$ cat config.mk
export PLATFORM = asap7
export DESIGN_NAME = sn74169_seq
export DESIGN_NICKNAME = d
export VERILOG_FILES = /design/src/rtl/sn74169_seq.sv
export SDC_FILE = /design/constraint.sdc
export NUM_CORES = 1
export LEC_CHECK = 0
export BUFFER_PORTS_ARGS = -buffer_cell BUFx2_ASAP7_75t_R
export CAP_MARGIN = 20
export CORE_ASPECT_RATIO = 0.8
export CORE_UTILIZATION = 46
export CORNER = WC
export DETAILED_ROUTE_END_ITERATION = 6
export PLACE_DENSITY = 0.76
export SETUP_SLACK_MARGIN = 2.0
export SLEW_MARGIN = 20
export SYNTH_ARGS = -nofsm -noshare
export SYNTH_HDL_FRONTEND = slang
export SYNTH_SLANG_ARGS = --single-unit
$ cat constraint.sdc
# times in ps, capacitances in fF
create_clock -name i_clk -period 390 [get_ports i_clk]
set_input_delay 19.5 -clock i_clk [delete_from_list [all_inputs] [get_ports i_clk]]
set_output_delay 19.5 -clock i_clk [all_outputs]
set_load 1 [all_outputs]
$ cat src/rtl/sn74169_seq.sv
// sn74169_seq
//   Sequencer for one 4-bit sn74169 synchronous up/down counter.
//   A command preloads a start value, lets the counter run in the chosen
//   direction through a programmed number of terminal-count wraps, and then
//   halts it exactly on a programmed stop value.
//
//   state | meaning
//   ------+-----------------------------------------------------------
//   IDLE  | waiting for i_start; config captured on the strobe
//   LOAD  | LOADB low for one cycle, counter takes o_a on this edge
//   RUN   | counter enabled until the stop compare is armed and matches
//   FIN   | one-cycle o_done pulse, then back to IDLE
//
// Ports
//   i_clk, i_rst       clock shared with the counter, async active-high reset
//   i_start            command strobe (honoured only in IDLE)
//   i_cfg_start/stop   preload value / final halt value
//   i_cfg_dir          1 = count up, 0 = count down
//   i_cfg_reps         RCOB wraps required before the stop compare is armed
//   i_hold, i_abort    pause counting / cancel the command
//   i_q, i_rcob        counter outputs (RCOB active low)
//   o_a, o_loadb       preload data and active-low load to the counter
//   o_enpb, o_entb     active-low count enables (combinational)
//   o_u_db             up/down select to the counter
//   o_busy, o_done     busy in LOAD/RUN, one-cycle completion pulse
//   o_pass_cnt         wraps seen in the current command
module sn74169_seq #(
  parameter int WIDTH = 4,
  parameter int REP_W = 4
) (
  input  logic             i_clk,
  input  logic             i_rst,
  input  logic             i_start,
  input  logic [WIDTH-1:0] i_cfg_start,
  input  logic [WIDTH-1:0] i_cfg_stop,
  input  logic             i_cfg_dir,
  input  logic [REP_W-1:0] i_cfg_reps,
  input  logic             i_hold,
  input  logic             i_abort,
  input  logic [WIDTH-1:0] i_q,
  input  logic             i_rcob,
  output logic [WIDTH-1:0] o_a,
  output logic             o_loadb,
  output logic             o_enpb,
  output logic             o_entb,
  output logic             o_u_db,
  output logic             o_busy,
  output logic             o_done,
  output logic [REP_W-1:0] o_pass_cnt
);

  typedef enum logic [1:0] {
    S_IDLE = 2'd0,
    S_LOAD = 2'd1,
    S_RUN  = 2'd2,
    S_FIN  = 2'd3
  } state_t;

  state_t           r_state;
  state_t           w_state_nxt;
  logic [WIDTH-1:0] r_stop;
  logic [REP_W-1:0] r_reps;

  logic             w_capture;
  logic             w_stop_hit;
  logic             w_run_en;
  logic             w_wrap;
  logic [WIDTH-1:0] w_a_nxt;
  logic [WIDTH-1:0] w_stop_nxt;
  logic [REP_W-1:0] w_reps_nxt;
  logic [REP_W-1:0] w_pass_nxt;
  logic             w_u_db_nxt;
  logic             w_loadb_nxt;
  logic             w_busy_nxt;
  logic             w_done_nxt;

  // The start value and direction live directly in o_a / o_u_db: both must
  // hold their last command value after FIN anyway.
  assign w_capture  = (r_state == S_IDLE) && i_start && !i_abort;

  // Stop compare is only armed once the required number of wraps is seen,
  // so start == stop with reps > 0 still runs full laps first.
  assign w_stop_hit = (o_pass_cnt == r_reps) && (i_q == r_stop);

  // Abort gates the enables in its own cycle so the counter freezes on the
  // value it shows when ABORT is raised.
  assign w_run_en   = (r_state == S_RUN) && !i_hold && !i_abort && !w_stop_hit;
  assign w_wrap     = w_run_en && !i_rcob;

  // State register plus the registered outputs.
  always_ff @(posedge i_clk or posedge i_rst) begin
    if (i_rst) begin
      r_state    <= S_IDLE;
      r_stop     <= '0;
      r_reps     <= '0;
      o_a        <= '0;
      o_u_db     <= 1'b1;
      o_loadb    <= 1'b1;
      o_busy     <= 1'b0;
      o_done     <= 1'b0;
      o_pass_cnt <= '0;
    end else begin
      r_state    <= w_state_nxt;
      r_stop     <= w_stop_nxt;
      r_reps     <= w_reps_nxt;
      o_a        <= w_a_nxt;
      o_u_db     <= w_u_db_nxt;
      o_loadb    <= w_loadb_nxt;
      o_busy     <= w_busy_nxt;
      o_done     <= w_done_nxt;
      o_pass_cnt <= w_pass_nxt;
    end
  end

  // Next-state logic; abort wins over everything else.
  always_comb begin
    w_state_nxt = r_state;
    if (i_abort) begin
      w_state_nxt = S_IDLE;
    end else begin
      case (r_state)
        S_IDLE:  if (i_start) w_state_nxt = S_LOAD;
        S_LOAD:  w_state_nxt = S_RUN;
        S_RUN:   if (w_stop_hit) w_state_nxt = S_FIN;
        S_FIN:   w_state_nxt = S_IDLE;
        default: w_state_nxt = S_IDLE;
      endcase
    end
  end

  // Output logic: live enables, plus next values of the registered outputs
  // derived from the next state so they line up with the state they describe.
  always_comb begin
    o_enpb      = ~w_run_en;
    o_entb      = ~w_run_en;
    w_loadb_nxt = (w_state_nxt != S_LOAD);
    w_busy_nxt  = (w_state_nxt == S_LOAD) || (w_state_nxt == S_RUN);
    w_done_nxt  = (w_state_nxt == S_FIN);

    w_a_nxt     = o_a;
    w_u_db_nxt  = o_u_db;
    w_stop_nxt  = r_stop;
    w_reps_nxt  = r_reps;
    w_pass_nxt  = o_pass_cnt;

    if (w_capture) begin
      w_a_nxt    = i_cfg_start;
      w_u_db_nxt = i_cfg_dir;
      w_stop_nxt = i_cfg_stop;
      w_reps_nxt = i_cfg_reps;
      w_pass_nxt = '0;
    end else if (w_wrap && (o_pass_cnt != '1)) begin
      w_pass_nxt = o_pass_cnt + 1'b1;
    end
  end

endmodule

$ cat asap7_excerpts/config.mk
# From asap7/config.mk (excerpt)
# The design's config.mk overrides what is set with ?=.
export DONT_USE_CELLS          = *x1p*_ASAP7* *xp*_ASAP7*
export DONT_USE_CELLS          += SDF* ICG*
export MIN_ROUTING_LAYER       ?= M2
export MIN_CLK_ROUTING_LAYER   ?= M4
export MAX_ROUTING_LAYER       ?= M7
$ cat asap7_excerpts/tech.lef
# From asap7/lef/asap7_tech_1x_201209.lef (excerpt)
LAYER M1
  TYPE ROUTING ;
  DIRECTION VERTICAL ;
  PITCH 0.036 ;
  WIDTH 0.018 ;
END M1
LAYER M2
  TYPE ROUTING ;
  DIRECTION HORIZONTAL ;
  WIDTH 0.018 ;
  PITCH 0.045 0.036 ;
END M2
LAYER M3
  TYPE ROUTING ;
  DIRECTION VERTICAL ;
  PITCH 0.036 ;
  WIDTH 0.018 ;
END M3
LAYER M4
  TYPE ROUTING ;
  DIRECTION HORIZONTAL ;
  PITCH 0.048 ;
  WIDTH 0.024 ;
END M4
LAYER M5
  TYPE ROUTING ;
  DIRECTION VERTICAL ;
  PITCH 0.048 ;
  WIDTH 0.024 ;
END M5
LAYER M6
  TYPE ROUTING ;
  DIRECTION HORIZONTAL ;
  PITCH 0.064 ;
  WIDTH 0.032 ;
END M6
LAYER M7
  TYPE ROUTING ;
  DIRECTION VERTICAL ;
  PITCH 0.064 ;
  WIDTH 0.032 ;
  TYPE ROUTING ;
  DIRECTION VERTICAL ;
END M7
# From asap7/lef/asap7sc7p5t_28_R_1x_220121a.lef (excerpt)
SITE asap7sc7p5t
  CLASS CORE ;
  SIZE 0.054 BY 0.270 ;
END asap7sc7p5t
$ cat asap7_excerpts/setRC.tcl
# From asap7/setRC.tcl (excerpt)
# Resistance in kohm and capacitance in fF, per um of wire. Final timing uses extracted values instead.
set_layer_rc -layer M2 -resistance 4.62311E-02 -capacitance 1.84542E-01
set_layer_rc -layer M3 -resistance 3.63251E-02 -capacitance 1.53955E-01
set_layer_rc -layer M4 -resistance 2.03083E-02 -capacitance 1.89434E-01
set_layer_rc -layer M5 -resistance 1.93005E-02 -capacitance 1.71593E-01
set_layer_rc -layer M6 -resistance 1.18619E-02 -capacitance 1.76146E-01
set_layer_rc -layer M7 -resistance 1.25311E-02 -capacitance 1.47030E-01
set_wire_rc -signal -resistance 3.23151E-02 -capacitance 1.73323E-01
set_wire_rc -clock -resistance 5.13971E-02 -capacitance 1.44549E-01
$ cat asap7_excerpts/cells.lib
/* Parts of the Liberty data used for synthesis and timing (excerpt, values as in the source).
   Cells: for some kinds of gate, the type with the most total area after synthesis of run 1. Some
   cells of the worst setup path after layout of run 1 are included. Some of that path's arcs have
   their delay table, with only the index points near the path's slews and loads. Of an arc's
   conditions, only those that set its delay on the path are kept. Units and nominal conditions, the
   same in each file, are given once. Other cells, attributes and tables are omitted. */
/* asap7/lib/NLDM/asap7sc7p5t_INVBUF_RVT_SS_nldm_220122.lib.gz */
library (asap7sc7p5t_INVBUF_RVT_SS_nldm_211120) {
  delay_model : table_lookup;
  capacitive_load_unit (1,ff);
  leakage_power_unit : "1pW";
  time_unit : "1ps";
  voltage_unit : "1V";
  nom_temperature : 100;
  nom_voltage : 0.63;
  operating_conditions (PVT_0P63V_100C) {
    process : 1;
    temperature : 100;
    voltage : 0.63;
  }
  lu_table_template (delay_template_7x7_x1) {
    variable_1 : input_net_transition;
    variable_2 : total_output_net_capacitance;
  }
  cell (BUFx3_ASAP7_75t_R) {
    area : 0.08748;
    pin (Y) {
      direction : output;
      function : "A";
      timing () {
        related_pin : "A";
        timing_sense : positive_unate;
        timing_type : combinational;
        cell_rise (delay_template_7x7_x1) {
          index_1 ("10, 20, 40, 80");
          index_2 ("1.44, 2.88");
          values ( \
            "23.3848, 27.1437", \
            "27.1431, 30.8771", \
            "33.8486, 37.6256", \
            "43.5504, 47.4832" \
          );
        }
        cell_fall (delay_template_7x7_x1) {
          index_1 ("20, 40, 80");
          index_2 ("1.44, 2.88");
          values ( \
            "30.0864, 33.4763", \
            "37.0392, 40.4033", \
            "47.6339, 51.3206" \
          );
        }
      }
    }
    pin (A) {
      direction : input;
      capacitance : 0.587707;
      rise_capacitance : 0.587656;
      fall_capacitance : 0.587707;
    }
  }
  cell (INVx1_ASAP7_75t_R) {
    area : 0.04374;
    leakage_power () {
      value : 707.158;
    }
    pin (Y) {
      direction : output;
      function : "!A";
    }
    pin (A) {
      direction : input;
      capacitance : 0.578766;
      rise_capacitance : 0.578766;
      fall_capacitance : 0.578112;
    }
  }
}
/* asap7/lib/NLDM/asap7sc7p5t_OA_RVT_SS_nldm_211120.lib.gz */
library (asap7sc7p5t_OA_RVT_SS_nldm_211120) {
  cell (OA21x2_ASAP7_75t_R) {
    area : 0.10206;
    leakage_power () {
      value : 2495.68;
    }
    pin (Y) {
      direction : output;
      function : "(A1 * B) + (A2 * B)";
    }
    pin (A1) {
      direction : input;
      capacitance : 0.513005;
      rise_capacitance : 0.508331;
      fall_capacitance : 0.513005;
    }
    pin (A2) {
      direction : input;
      capacitance : 0.542924;
      rise_capacitance : 0.542924;
      fall_capacitance : 0.542145;
    }
    pin (B) {
      direction : input;
      capacitance : 0.531608;
      rise_capacitance : 0.531608;
      fall_capacitance : 0.525547;
    }
  }
}
/* asap7/lib/NLDM/asap7sc7p5t_SEQ_RVT_SS_nldm_220123.lib */
library (asap7sc7p5t_SEQ_RVT_SS_nldm_220123) {
  lu_table_template (delay_template_7x7) {
    variable_1 : input_net_transition;
    variable_2 : total_output_net_capacitance;
  }
  cell (DFFASRHQNx1_ASAP7_75t_R) {
    area : 0.37908;
    leakage_power () {
      value : 4004.39;
    }
    pin (QN) {
      direction : output;
      function : "IQN";
      timing () {
        related_pin : "CLK";
        timing_sense : non_unate;
        timing_type : rising_edge;
        cell_fall (delay_template_7x7) {
          index_1 ("40, 80, 160");
          index_2 ("1.44, 2.88");
          values ( \
            "102.134, 116.347", \
            "113.186, 127.4", \
            "128.851, 143.06" \
          );
        }
      }
    }
    pin (CLK) {
      direction : input;
      capacitance : 0.433982;
      rise_capacitance : 0.433982;
      fall_capacitance : 0.433396;
    }
    pin (D) {
      direction : input;
      capacitance : 0.527811;
      rise_capacitance : 0.527811;
      fall_capacitance : 0.521693;
    }
    pin (RESETN) {
      direction : input;
      capacitance : 0.704025;
      rise_capacitance : 0.704025;
      fall_capacitance : 0.701066;
    }
    pin (SETN) {
      direction : input;
      capacitance : 1.02641;
      rise_capacitance : 1.02641;
      fall_capacitance : 1.0259;
    }
    ff (IQN,IQNN) {
      clear : "!SETN";
      clocked_on : "CLK";
      next_state : "!D";
      preset : "!RESETN";
    }
  }
}
/* asap7/lib/NLDM/asap7sc7p5t_SIMPLE_RVT_SS_nldm_211120.lib.gz */
library (asap7sc7p5t_SIMPLE_RVT_SS_nldm_211120) {
  lu_table_template (delay_template_7x7_x1) {
    variable_1 : input_net_transition;
    variable_2 : total_output_net_capacitance;
  }
  cell (NOR2x2_ASAP7_75t_R) {
    area : 0.1458;
    pin (Y) {
      direction : output;
      function : "(!A * !B)";
      timing () {
        related_pin : "A";
        timing_sense : negative_unate;
        timing_type : combinational;
        cell_fall (delay_template_7x7_x1) {
          index_1 ("10, 20");
          index_2 ("1.44, 2.88, 5.76");
          values ( \
            "13.6307, 17.3218, 24.4752", \
            "17.3394, 21.0261, 28.1682" \
          );
        }
      }
    }
    pin (A) {
      direction : input;
      capacitance : 1.81013;
      rise_capacitance : 1.75854;
      fall_capacitance : 1.81013;
    }
    pin (B) {
      direction : input;
      capacitance : 1.92722;
      rise_capacitance : 1.92722;
      fall_capacitance : 1.9247;
    }
  }
  cell (OR4x1_ASAP7_75t_R) {
    area : 0.10206;
    pin (Y) {
      direction : output;
      function : "(A) + (B) + (C) + (D)";
      timing () {
        related_pin : "B";
        timing_sense : positive_unate;
        timing_type : combinational;
        cell_rise (delay_template_7x7_x1) {
          index_1 ("10, 20");
          index_2 ("0.72, 1.44");
          values ( \
            "21.9268, 26.8445", \
            "25.4623, 30.3691" \
          );
        }
      }
    }
    pin (A) {
      direction : input;
      capacitance : 0.553988;
      rise_capacitance : 0.553988;
      fall_capacitance : 0.55117;
    }
    pin (B) {
      direction : input;
      capacitance : 0.50988;
      rise_capacitance : 0.503481;
      fall_capacitance : 0.50988;
    }
    pin (C) {
      direction : input;
      capacitance : 0.505853;
      rise_capacitance : 0.497947;
      fall_capacitance : 0.505853;
    }
    pin (D) {
      direction : input;
      capacitance : 0.524946;
      rise_capacitance : 0.515291;
      fall_capacitance : 0.524946;
    }
  }
  cell (OR5x1_ASAP7_75t_R) {
    area : 0.11664;
    pin (Y) {
      direction : output;
      function : "(A) + (B) + (C) + (D) + (E)";
      timing () {
        related_pin : "A";
        timing_sense : positive_unate;
        timing_type : combinational;
        cell_fall (delay_template_7x7_x1) {
          index_1 ("10, 20, 40, 80");
          index_2 ("0.72, 1.44");
          values ( \
            "59.2486, 66.3251", \
            "60.8099, 67.8923", \
            "65.0015, 72.0665", \
            "74.7448, 81.8318" \
          );
        }
      }
    }
    pin (A) {
      direction : input;
      capacitance : 0.483058;
      rise_capacitance : 0.483058;
      fall_capacitance : 0.480976;
    }
    pin (B) {
      direction : input;
      capacitance : 0.434739;
      rise_capacitance : 0.428503;
      fall_capacitance : 0.434739;
    }
    pin (C) {
      direction : input;
      capacitance : 0.433194;
      rise_capacitance : 0.425076;
      fall_capacitance : 0.433194;
    }
    pin (D) {
      direction : input;
      capacitance : 0.434474;
      rise_capacitance : 0.424912;
      fall_capacitance : 0.434474;
    }
    pin (E) {
      direction : input;
      capacitance : 0.47167;
      rise_capacitance : 0.461119;
      fall_capacitance : 0.47167;
    }
  }
  cell (XOR2x2_ASAP7_75t_R) {
    area : 0.16038;
    pin (Y) {
      direction : output;
      function : "(A * !B) + (!A * B)";
      timing () {
        related_pin : "B";
        timing_sense : negative_unate;
        timing_type : combinational;
        when : "A";
        cell_rise (delay_template_7x7_x1) {
          index_1 ("40, 80, 160");
          index_2 ("1.44, 2.88, 5.76");
          values ( \
            "59.9333, 65.8999, 76.2168", \
            "69.838, 75.7896, 86.1243", \
            "83.8464, 89.8655, 100.182" \
          );
        }
      }
    }
    pin (A) {
      direction : input;
      capacitance : 0.847255;
      rise_capacitance : 0.783507;
      fall_capacitance : 0.847255;
    }
    pin (B) {
      direction : input;
      capacitance : 0.901156;
      rise_capacitance : 0.901156;
      fall_capacitance : 0.893152;
    }
  }
}
Word-level counts from Yosys, hierarchy flattened
Cells that the tools add are included.

storage, ports and cells
  input bits = 23
  word-level logic and storage cells = 42
  flip-flop bits (word level) = 22
  output and inout port bits = 14

cells by class
  add/sub/neg operators = 1
  bitwise gates (word level) = 1
  reductions and logical operators = 15
  equality and inequality tests = 10
  muxes and demuxes = 6

operators with widths
  cell                 number
  $eq 2x2->1 const B   4
  $eq 4x4->1           2
  $logic_and 1x1->1    8
  $mux 4               2
  $pmux 2 s4           1
  $mux 2               3
  $add 4x1->4 const B  1
  $eq 2x1->1 const B   2
  $logic_not 1->1      4
  $ne 4x4->1 const B   1
  $logic_not 2->1      1
  $ne 2x1->1 const B   1
  $reduce_bool 2->1    1
  $logic_or 1x1->1     1
  $not 1->1            1

Longest topological paths before layout
Gate-level depths: netlist of run 1.

  depth after elaboration = 8
  gate-level depth with buffers = 7
  mapped depth without buffers = 5

Worst setup path after synthesis of run 1
OpenSTA, ideal clock, no wires.

  path type = register to register
  start = register o_pass_cnt[2]
  end = register o_pass_cnt[1]
  stages on the path, launching flop included = 6
  arrival time = 361.6 ps
  setup slack = -6.7 ps
  buffers on the path = 0
  clock period less this slack = 396.7 ps
  library setup time = 35.1 ps
  required time = 354.9 ps
  path through = DFFASRHQNx1 -> XOR2x1 -> OR4x1 -> OA211x2 -> NAND2x2 -> AND3x2

between the ends
  longest elaborated chain between the ends = 7
  elaborated cells on any way between the ends = 8
  those cells by class = eq/ne: 2; reduce/logical: 6

ends and longest elaborated chain
  element                               RTL line  source
  from (decl)                           49        output logic [REP_W-1:0] o_pass_cnt
  from (signal assigned)                111       o_pass_cnt <= w_pass_nxt;
  $eq 4x4->1                            83        assign w_stop_hit = (o_pass_cnt == r_reps) && (i_q == r_stop);
  $logic_and 1x1->1                     83
  $logic_not 1->1                       87        assign w_run_en = (r_state == S_RUN) && !i_hold && !i_abort && !w_stop_hit;
  $logic_and 1x1->1                     87
  $logic_and 1x1->1                     88        assign w_wrap = w_run_en && !i_rcob;
  $logic_and 1x1->1 *                   152       end else if (w_wrap && (o_pass_cnt != '1)) begin
  $reduce_bool 2->1 (no source line) *  -

Mark *: on every way between the ends. The rest lies on a longest branch, timed or not.
A chain may end at the register's enable or synchronous reset.

Worst setup path in the final report of run 1
  start = register o_pass_cnt[1]
  end = output o_enpb

between the ends
  longest elaborated chain between the ends = 5

ends and longest elaborated chain
  element            RTL line  source
  $eq 4x4->1         83
  $logic_and 1x1->1  83
  $logic_not 1->1    87
  $logic_and 1x1->1  87
  $not 1->1          134       o_enpb = ~w_run_en;
  to (decl)          44        output logic o_enpb,

Every way passes these cells.

Use of the excerpt's cells after synthesis of run 1
instances and area
  cell              number  total area (µm²)
  DFFASRHQNx1       22      8.340
  OA21x2            14      1.429
  INVx1             19      0.831
  XOR2x2            4       0.642
  OR4x1             3       0.306
  BUFx3             2       0.175
  OR5x1             1       0.117
  other types (20)  40      4.068
  total             105     15.907

Slew, load and delay along the final worst setup path of run 1
Loads are pin plus wire capacitance. Wire resistance can move a delay away from a plain table lookup.

launch
  path type = register to output
  launch clock arrival = 66.6 ps

arc by arc
  cell         arc        transitions   wire delay to the input (ps)  input slew (ps)  load capacitance (fF)  cell delay (ps)
  DFFASRHQNx1  CLK -> QN  rise -> fall  0.0                           49.0             2.01                   110.1
  XOR2x2       B -> Y     fall -> rise  0.4                           51.9             0.59                   59.3
  OR4x1        B -> Y     rise -> rise  0.0                           14.6             1.25                   27.1
  BUFx3        A -> Y     rise -> rise  0.1                           23.6             1.93                   29.6
  NOR2x2       A -> Y     rise -> fall  0.2                           16.0             1.47                   15.9
  OR5x1        A -> Y     fall -> fall  0.2                           20.1             1.35                   66.9
  BUFx3        A -> Y     fall -> fall  0.1                           33.0             1.14                   33.9

at the end point
  arrival time = 410.5 ps
  required time = 370.5 ps
  setup slack = -40.0 ps

==> flow_summary.ini, run 1 <==
[outcome]
status = finished, violations left
failed_checks = setup timing

[global_route]
use_m4_pct = 2.26
grt_use_m3_pct = 13.7
m2_usage_pct = 13.3
grt_pass1_vias = 1243
grt-ovfl-total = 0
grt_pass1_wl_um = 513
top_usage_layer = M3
grt_usage_pct = 6.52
grt_max_degree = 25

[yosys]
ys_warn_count = 1
syn_area_um2 = 15.9
syn_avg_cell_area_um2 = 0.151
ys_types = 27
postSynthCellCount = 105
seq_area_frac_synth_pct = 52.4
ys_seq_elements = 22

[critical_path]
critPathSlowestCell = DFFASRHQNx1
regToRegSetupSlack_ps = -7
startpoint = o_pass_cnt[1]
rr_startpoint = r_stop[3]
critPathTopFamily = flip-flops
endpoint_kind = primary output
reg2regPathDepth = 5
cp.depth = 6
path_buf_inv = 2
critPathCapture = o_enpb
r2r_end = o_pass_cnt[1]
worstSetupPathType = reg -> out
cp.required_ps = 371
worstPathMaxFanout = 2
crit_path_cell_trace = XOR2x2 -> OR4x1 -> BUFx3 -> NOR2x2 -> OR5x1 -> BUFx3
cp_common_cell = BUFx3
arrival_ps = 410
cp_slowest_stage_delay_ps = 110
worst_setup_path_start_kind = register

[sta]
holdWs_ps = 2.44
clock_skew_ps = 7.61
finalMaxSlewViolations = 0
final_hold_viol_count = 0
slew_headroom_pct = 32.4
period_minus_slack_ps = 430
fin_crit_sh_pct = 110
worst_slack_ps = -40.0
setup_viol = 4
max_freq_mhz = 2330
rsz0062_at_grt = true
max_slew.worst_pin.slew_ps = 216

[placement]
hpwlAfterDp_um = 235
pre_cts_ws_ps = 2.76
port_buffers = 36
gp_congestion = 0.484
place_area_um2 = 20.9

[drt]
avgViaCountPerCell = 5.26
wirelength_um = 324
vias = 1252
drt_iter0_markers = 27
drc = 0
antenna_left = 0
dr.pass1.iters = 2
wl_per_cell_um = 1.36

[finish]
drive_gt1_share_pct = 55.5
layout_commonest_cell = BUFx2
final_cell_mix = 74 x BUFx2, 22 x DFFASRHQNx1, 22 x TIEHIx1
final_nets = 225
area_growth_pct = 47.2
antennaDiodeCount = 0
fin_area_um2 = 23.4

[clocking]
clk_latency_ps = 69
cts_tree = built
cts-buffers-inserted = 3
cts_max_level = 1
clockRootBuffer = BUFx2
clk_pin_slew_ps = 49
cts_sinks = 22
clockBufferDepth = 2

[floorplanning]
fp.dieH_um = 7.26
initial_utilization_pct = 47.5
dieArea_um2 = 62.2
rows = 19
ios = 37
core_area_um2 = 33.5
die_w_um = 8.57

[min_path]
min_path_type = in -> reg
holdPathStages = 3

[power]
max-vdd-ir-drop_v = 0.00207
fin_total_pwr_uw = 121
power_density_nw_per_um2 = 5160
power_leakage_uw = 0.235

[run]
maxCapViolations = 0
[layout make-up]
type / count / area [µm²]
well taps: 38 / 1.11
tie cells: 22 / 0.962
fillers: 170 / 10.1
multi-input cells: 58 / 6.36
inverters: 20 / 0.904
repair buffers: 75 / 5.53
flip-flops and latches: 22 / 8.34
clock buffers: 3 / 0.219
[registers in the layout, summed over array words and instances, names as in the netlist]
signal and flops:
r_stop 4, o_done 1, o_pass_cnt 4, o_a 4, o_busy 1, o_u_db 1, o_loadb 1, r_state 2
r_reps 4
[repair_timing]
item,CTS,global route
endpoints found under the setup margin,3,6
setup buffers,9,1
hold buffers,16,4
pin swaps,7,4
hold endpoints to repair,26,4
resized for setup,4,0
[cell families after synthesis]
logic type	Yosys count	synth area share [%]
other	1	0.275
AND/OR/NAND/NOR	28	16.6
XOR/XNOR	9	9.35
buffers and inverters	24	7.70
flip-flops	22	52.4
AO/OA/AOI/OAI	21	13.7
[per-layer routing]
layer | up-vias | wire length, µm | part of all wire, %
M5 | 0 | 14 | 4.3
M6 | 0 | 0 | 0
M4 | 23 | 29 | 9.0
M2 | 663 | 120 | 37
M1 | 493 | - | -
M7 | - | 0 | 0
M3 | 73 | 160 | 49
[worst register-to-register path: stages, from the launching register on]
cell         delay (ps)
DFFASRHQNx1         100
XNOR2x2              59
OR4x1                71
OA211x2              71
NAND2x2              27
AND3x2               44
[synth_stat cells, drive strengths merged]
cell type  number  area (µm²)
DFFASRHQN      22        8.34
INV            20       0.904
OA21           14        1.43
NAND2          10       0.933
OR2             5       0.437
XOR2            5       0.816
AO21            4       0.365
BUF             4       0.321
XNOR2           4       0.671
AND3            3       0.277
OR4             3       0.306
AND2            2       0.175
NOR2            2       0.175
AND4            1       0.102
AND5            1       0.117
AOI21           1       0.117
OA211           1       0.117
OAI22           1       0.146
OR5             1       0.117
TIEHI           1      0.0437
[stage by stage]
stage / utilization, % / instances / setup TNS [ps]
after global placement: 62.3 / 205 / 0
final: 69.9 / 238 / -94.3
after global routing: 69.9 / 238 / -126
after CTS: 68.8 / 233 / -109
after detailed placement: 62.3 / 205 / 0
after floorplan: - / 126 / -0.367
[report_power, final]
part	leakage (µW)	switching [µW]	internal [µW]
Sequential	0.0531	4.34	52.5
Clock	0.00283	13.9	6.25
Combinational	0.179	17.2	26.5
Total	0.235	35.5	85.2
[worst min path at each step]
stage / slack (ps) / endpoint / startpoint
after floorplan: 34 / r_reps[0] / i_cfg_reps[0]
after global placement: 60 / r_reps[0] / i_cfg_reps[0]
after detailed placement: 60 / r_reps[0] / i_cfg_reps[0]
after CTS: 0.07 / r_stop[0] / i_cfg_stop[0]
after global routing: 0.3 / o_a[2] / i_cfg_start[2]
final: 2 / o_a[2] / i_cfg_start[2]
(Power assumes the default switching activity.)
==> run 2, diff against run 1 <==
--- a/config.mk
+++ b/config.mk
@@ -5,13 +5,14 @@
 export SDC_FILE = /design/constraint.sdc
 export NUM_CORES = 1
 export LEC_CHECK = 0
-export BUFFER_PORTS_ARGS = -buffer_cell BUFx2_ASAP7_75t_R
-export CAP_MARGIN = 20
+export ABC_AREA = 1
+export CAP_MARGIN = 10
 export CORE_ASPECT_RATIO = 0.8
-export CORE_UTILIZATION = 46
+export CORE_UTILIZATION = 47
 export CORNER = WC
 export DETAILED_ROUTE_END_ITERATION = 6
-export PLACE_DENSITY = 0.76
+export DONT_BUFFER_PORTS = 1
+export PLACE_DENSITY = 0.67
 export SETUP_SLACK_MARGIN = 2.0
 export SLEW_MARGIN = 20
 export SYNTH_ARGS = -nofsm -noshare
==> run 2 against run 1 <==
The flow now finishes without violations; routed wire length grew 17%; clock power rose by 42%; clock-buffer cell count rose by 1; die area up 16%; via count is 11% higher; non-clock buffer count is 13 lower.
==> flow_summary.ini, run 2 <==
[yosys]
synth_area_leader_cell = DFFASRHQNx1
syn_avg_cell_area_um2 = 0.144
synth_ff_type = DFFASRHQNx1
postSynthCellCount = 137
ys_types = 24
async_reset_ff_share_pct = 100
yosys-top-cells-count = 22 x DFFASRHQNx1, 22 x NOR2x1, 18 x INVx1, 13 x AO21x1, 10 x NAND2x1
ys_warn_count = 1
synthTopCellsByArea = DFFASRHQNx1 42%, NOR2x1 9.8%, XOR2x2 6.5%
syn_area_um2 = 19.7
ys_seq_elements = 22
seq_area_frac_synth_pct = 42.3
synth_top_area_share_pct = 42.3

[clocking]
cts-buffers-inserted = 3
clockRootBuffer = BUFx2
cts_max_level = 1
clockBufferDepth = 2
cts_tree = built
clk_pin_slew_ps = 57
clk_latency_ps = 71
cts_sinks = 22

[placement]
hpwlAfterDp_um = 258
dp.cells = 199
pre_cts_ws_ps = 22.3
port_buffers = 0
gp_congestion = 0.501

[sta]
setup_viol = 0
holdWs_ps = 0.00596
finalMaxSlewViolations = 0
max_slew.worst_pin.slew_ps = 92.4
max_freq_mhz = 2660
slew_headroom_pct = 71.1
worst_slack_ps = 13.7
rsz0062_at_grt = true
clock_skew_ps = 6.66
fin_crit_sh_pct = 96.5
fin_setup_tns_ps = 0
final_hold_viol_count = 0
period_minus_slack_ps = 376

[min_path]
min_path_type = in -> reg

[power]
power_switching_uw = 54.9
pwr-share-comb_pct = 43.8
power_density_nw_per_um2 = 6030
p_seq_share_pct = 38.0
p_sw_share_pct = 34.8
max-vdd-ir-drop_v = 0.00233
power.internal_uw = 103
power_frac_clock_pct = 18.2
power_leakage_uw = 0.247

[global_route]
grt_pass1_vias = 1429
grt_pass1_wl_um = 644
grt_usage_pct = 7.04
grt_max_degree = 16
grt-ovfl-total = 0

[drt]
dr.pass1.iters = 3
avgViaCountPerCell = 5.36
drt_iter0_markers = 29
dr_wl_m3_um = 196
vias = 1387
antenna_left = 0
wl_per_cell_um = 1.46
drc = 0
wl_m4_um = 29
m2Wirelength_um = 135
wirelength_um = 379

[floorplanning]
die_w_um = 9.24
initial_utilization_pct = 48.4
dieArea_um2 = 72.0
fp.dieH_um = 7.79
rows = 21
core_area_um2 = 40.7
ios = 37

[outcome]
status = finished clean

[critical_path]
endpoint_kind = primary output
cp.required_ps = 371
worst_setup_path_start_kind = register
worstPathMaxFanout = 5
worstSetupPathType = reg -> out
arrival_ps = 357

[finish]
fin_util_pct = 64.2
antennaDiodeCount = 0
area_growth_pct = 32.7
final_cell_mix = 59 x BUFx2, 22 x NOR2x1, 22 x DFFASRHQNx1, 22 x TIEHIx1, 18 x INVx1
layout_commonest_cell = BUFx2
final_nets = 241
finalNonFillerCells = 259
drive_gt1_share_pct = 39.2

[run]
maxCapViolations = 0
==> run 2: area by class of cell <==
type	count	area (µm²)
timing repair buffer	62	4.67
sequential	22	8.34
tap	42	1.22
clock buffer	4	0.394
inverter	21	0.962
fill	213	14.6
multi-input combinational	86	9.59
tie	22	0.962
==> run 2: worst paths after layout <==
path / from / end / slack [ps] / cells after the start
worst max-delay path: o_pass_cnt[1] / o_enpb / 14 / 6
worst min-delay path: i_abort / o_pass_cnt[2] / 0.006 / 4
max in group asynchronous: i_rst / o_a[1] / 281 / 5
worst min register to register: o_pass_cnt[1] / o_pass_cnt[1] / 105 / 2
worst max register to register: o_pass_cnt[0] / o_pass_cnt[0] / 19 / 8
min in group asynchronous: i_rst / o_u_db / 8 / 4
==> run 2: kinds of logic after synthesis <==
logic type / count (synthesis) / share of synthesized area, %
AOI/OAI and AO/OA: 22 / 11.1
buffers and inverters: 28 / 8.73
DFF: 22 / 42.3
and+or+nand+nor: 45 / 21.7
xor gates and xnor gates: 19 / 15.9
other: 1 / 0.222
==> run 2: worst max-delay path, cell delays in order, from the launching register on <==
cell and delay [ps]:
DFFASRHQNx1 103, BUFx6f 39, XOR2x1 39, NOR2x1 22, NAND2x1 19, OAI21x1 27, BUFx3 35
==> run 2: power groups by stage <==
stage / Clock (µW) / Combinational (µW) / Sequential (µW)
2_1_floorplan: 0 / 51.5 / 60.0
3_3_place_gp: 0 / 50.4 / 62.4
3_5_place_dp: 0 / 51.3 / 62.6
4_1_cts: 28.6 / 67.8 / 60.1
5_1_grt: 30.3 / 72.6 / 60.7
6_report: 28.7 / 69.1 / 60.0
==> run 2: stage by stage <==
stage / area (µm²) / power [µW]
after floorplan: 20.6 / 111
after global placement: 21.5 / 113
after detailed placement: 21.5 / 114
after CTS: 26.0 / 157
after global routing: 26.1 / 164
final: 26.1 / 158
==> run 2: repair_timing <==
action                     CTS  global route
hold endpoints to repair    35             0
setup buffers                5             2
pin swaps                    0             4
setup endpoints to repair    2             7
resized for setup            0             2
hold buffers                49             0
==> run 2: layer usage <==
metal	GRT usage [%]	share of wire, %
M2	13.9	36
M3	15.6	52
M6	0	0
M7	0	0
M5	1.86	4.5
M4	2.81	7.7
==> run 3, diff against run 2 <==
--- a/config.mk
+++ b/config.mk
@@ -5,7 +5,7 @@
 export SDC_FILE = /design/constraint.sdc
 export NUM_CORES = 1
 export LEC_CHECK = 0
-export ABC_AREA = 1
+export ABC_AREA = 0
 export CAP_MARGIN = 10
 export CORE_ASPECT_RATIO = 0.8
 export CORE_UTILIZATION = 47
==> run 3 against run 2 <==
The run now ends with setup timing unresolved; via count decreased by 16%; sequential share of layout area increased by 6.2 points; routed wire length decreased by 18%; global-route usage decreased by 0.57 points; utilization increased by 5.9 points; critical path depth decreased by 2; sequential cell count unchanged; clock-buffer cell count decreased by 1; non-clock buffer count decreased by 7; worst hold slack improved by 5.9 ps; sequential power decreased by 4.8%.
==> flow_summary.ini, run 3 (synthesis gave the netlist of run 1 again) <==
[drt]
avgViaCountPerCell = 5.38
wirelength_um = 310
vias = 1167
drc = 0
antenna_left = 0
wl_per_cell_um = 1.43
dr.pass1.iters = 2
drt_iter0_markers = 11

[outcome]
status = finished, violations left
failed_checks = setup timing

[critical_path]
regToRegSetupSlack_ps = 5
endpoint_kind = primary output
r2r_end = o_pass_cnt[1]
reg2regPathDepth = 6
worstSetupPathType = reg -> out
arrival_ps = 383
worstPathMaxFanout = 2
worst_setup_path_start_kind = register
rr_startpoint = r_stop[2]
cp.required_ps = 371

[floorplanning]
initial_utilization_pct = 50.9
core_area_um2 = 31.2
rows = 18
dieArea_um2 = 61.3
fp.dieH_um = 7.20
die_w_um = 8.50
ios = 37

[global_route]
grt_usage_pct = 6.47
grt-ovfl-total = 0
grt_pass1_wl_um = 479
grt_max_degree = 25
grt_pass1_vias = 1191

[power]
power_density_nw_per_um2 = 5570
max-vdd-ir-drop_v = 0.00190
power_leakage_uw = 0.208

[clocking]
clk_pin_slew_ps = 62
clockBufferDepth = 2
clockRootBuffer = BUFx2
cts_tree = built
cts_sinks = 22
cts-buffers-inserted = 3
cts_max_level = 1
clk_latency_ps = 73

[sta]
final_hold_viol_count = 0
max_slew.worst_pin.slew_ps = 126
fin_crit_sh_pct = 103
setup_viol = 2
period_minus_slack_ps = 402
clock_skew_ps = 9.00
slew_headroom_pct = 60.5
finalMaxSlewViolations = 0
max_freq_mhz = 2490
worst_slack_ps = -12.1
rsz0062_at_grt = true

[min_path]
holdPathStages = 5
min_to = o_done
min_path_type = in -> reg
worstHoldStart = i_abort

[placement]
port_buffers = 0
dp.cells = 168
pre_cts_ws_ps = 2.54
gp_congestion = 0.506
hpwlAfterDp_um = 203

[finish]
final_cell_mix = 57 x BUFx2, 22 x DFFASRHQNx1, 22 x TIEHIx1
layout_commonest_cell = BUFx2
drive_gt1_share_pct = 50.8
area_growth_pct = 37.6
finalNonFillerCells = 217
antennaDiodeCount = 0
final_nets = 205
fillCellCount = 162

[run]
maxCapViolations = 0
[run 3: changes by cell type in the layout (fill, tap and decap cells not counted), moves of 3 or more]
| cell | before | now |
|---|---|---|
| AO21x1 | 13 | 3 |
| OA21x2 | 0 | 14 |
| OR2x2 | 1 | 5 |
| OAI21x1 | 7 | 0 |
| NAND3x1 | 3 | 0 |
| BUFx3 | 5 | 1 |
| NOR2x1 | 22 | 2 |
| XOR2x2 | 8 | 4 |
| XNOR2x2 | 5 | 2 |
[run 3: power by group]
group | switching, µW | leakage, µW | internal (µW)
combinational | 16.3 | 0.151 | 24.8
sequential | 4.56 | 0.0531 | 52.5
clock | 16.4 | 0.00389 | 7.14
total | 37.3 | 0.208 | 84.4
[run 3: how the worst max path moves through the flow]
stage	start	end	slack, ps	depth (start not counted)
2_1_floorplan	o_pass_cnt[2]	o_pass_cnt[1]	-0.4	5
3_3_place_gp	r_stop[2]	o_pass_cnt[1]	8	5
3_5_place_dp	r_stop[2]	o_pass_cnt[1]	3	5
4_1_cts	o_pass_cnt[1]	o_entb	-12	4
5_1_grt	o_pass_cnt[1]	o_enpb	-25	4
6_report	o_pass_cnt[1]	o_entb	-12	4
[run 3: routing by layer]
metal	routed length [µm]	vias to the layer above	global-route usage [%]	part of all wire, %
M7	0	-	0	0
M4	34	27	3.72	11
M2	102	612	11.7	33
M5	24	0	3.60	7.7
M1	-	454	-	-
M3	148	74	13.0	48
M6	0	0	0	0
[run 3: cell type report]
cell class / count / area [µm²] / area share, %
clock buffers: 3 / 0.219 / 0.999
clock inverters: 1 / 0.0729 / 0.333
inverters: 20 / 0.919 / 4.20
multi-input cells: 58 / 6.30 / 28.8
flip-flops and latches: 22 / 8.34 / 38.1
well taps: 36 / 1.05 / 4.80
tie cells: 22 / 0.962 / 4.40
repair buffers: 55 / 4.02 / 18.4
[run 3: what timing repair did]
action,in CTS,in global routing
hold buffers,37,2
setup buffers,2,4
gates resized for setup,0,0
endpoints found under the hold margin,33,18
pin swaps,6,1
endpoints found under the setup margin,3,5
[run 3: worst max-delay path, stage by stage, from the launching register on]
cell         delay, ps
DFFASRHQNx1        115
XOR2x2              58
OR4x1               29
NOR2x1              23
OR5x1               84
[run 3: stage by stage]
stage          power, µW  area [µm²]  setup TNS (ps)  util (%)  hold WS, ps
2_1_floorplan       85.1        16.8          -0.367         -         34.3
3_3_place_gp        89.4        18.3               0      58.5         34.6
3_5_place_dp        89.5        18.3               0      58.5         34.7
4_1_cts              120        21.4           -24.3      68.6         1.90
5_1_grt              126        21.9           -50.1      70.1         3.22
6_report             122        21.9           -24.3      70.1         5.90
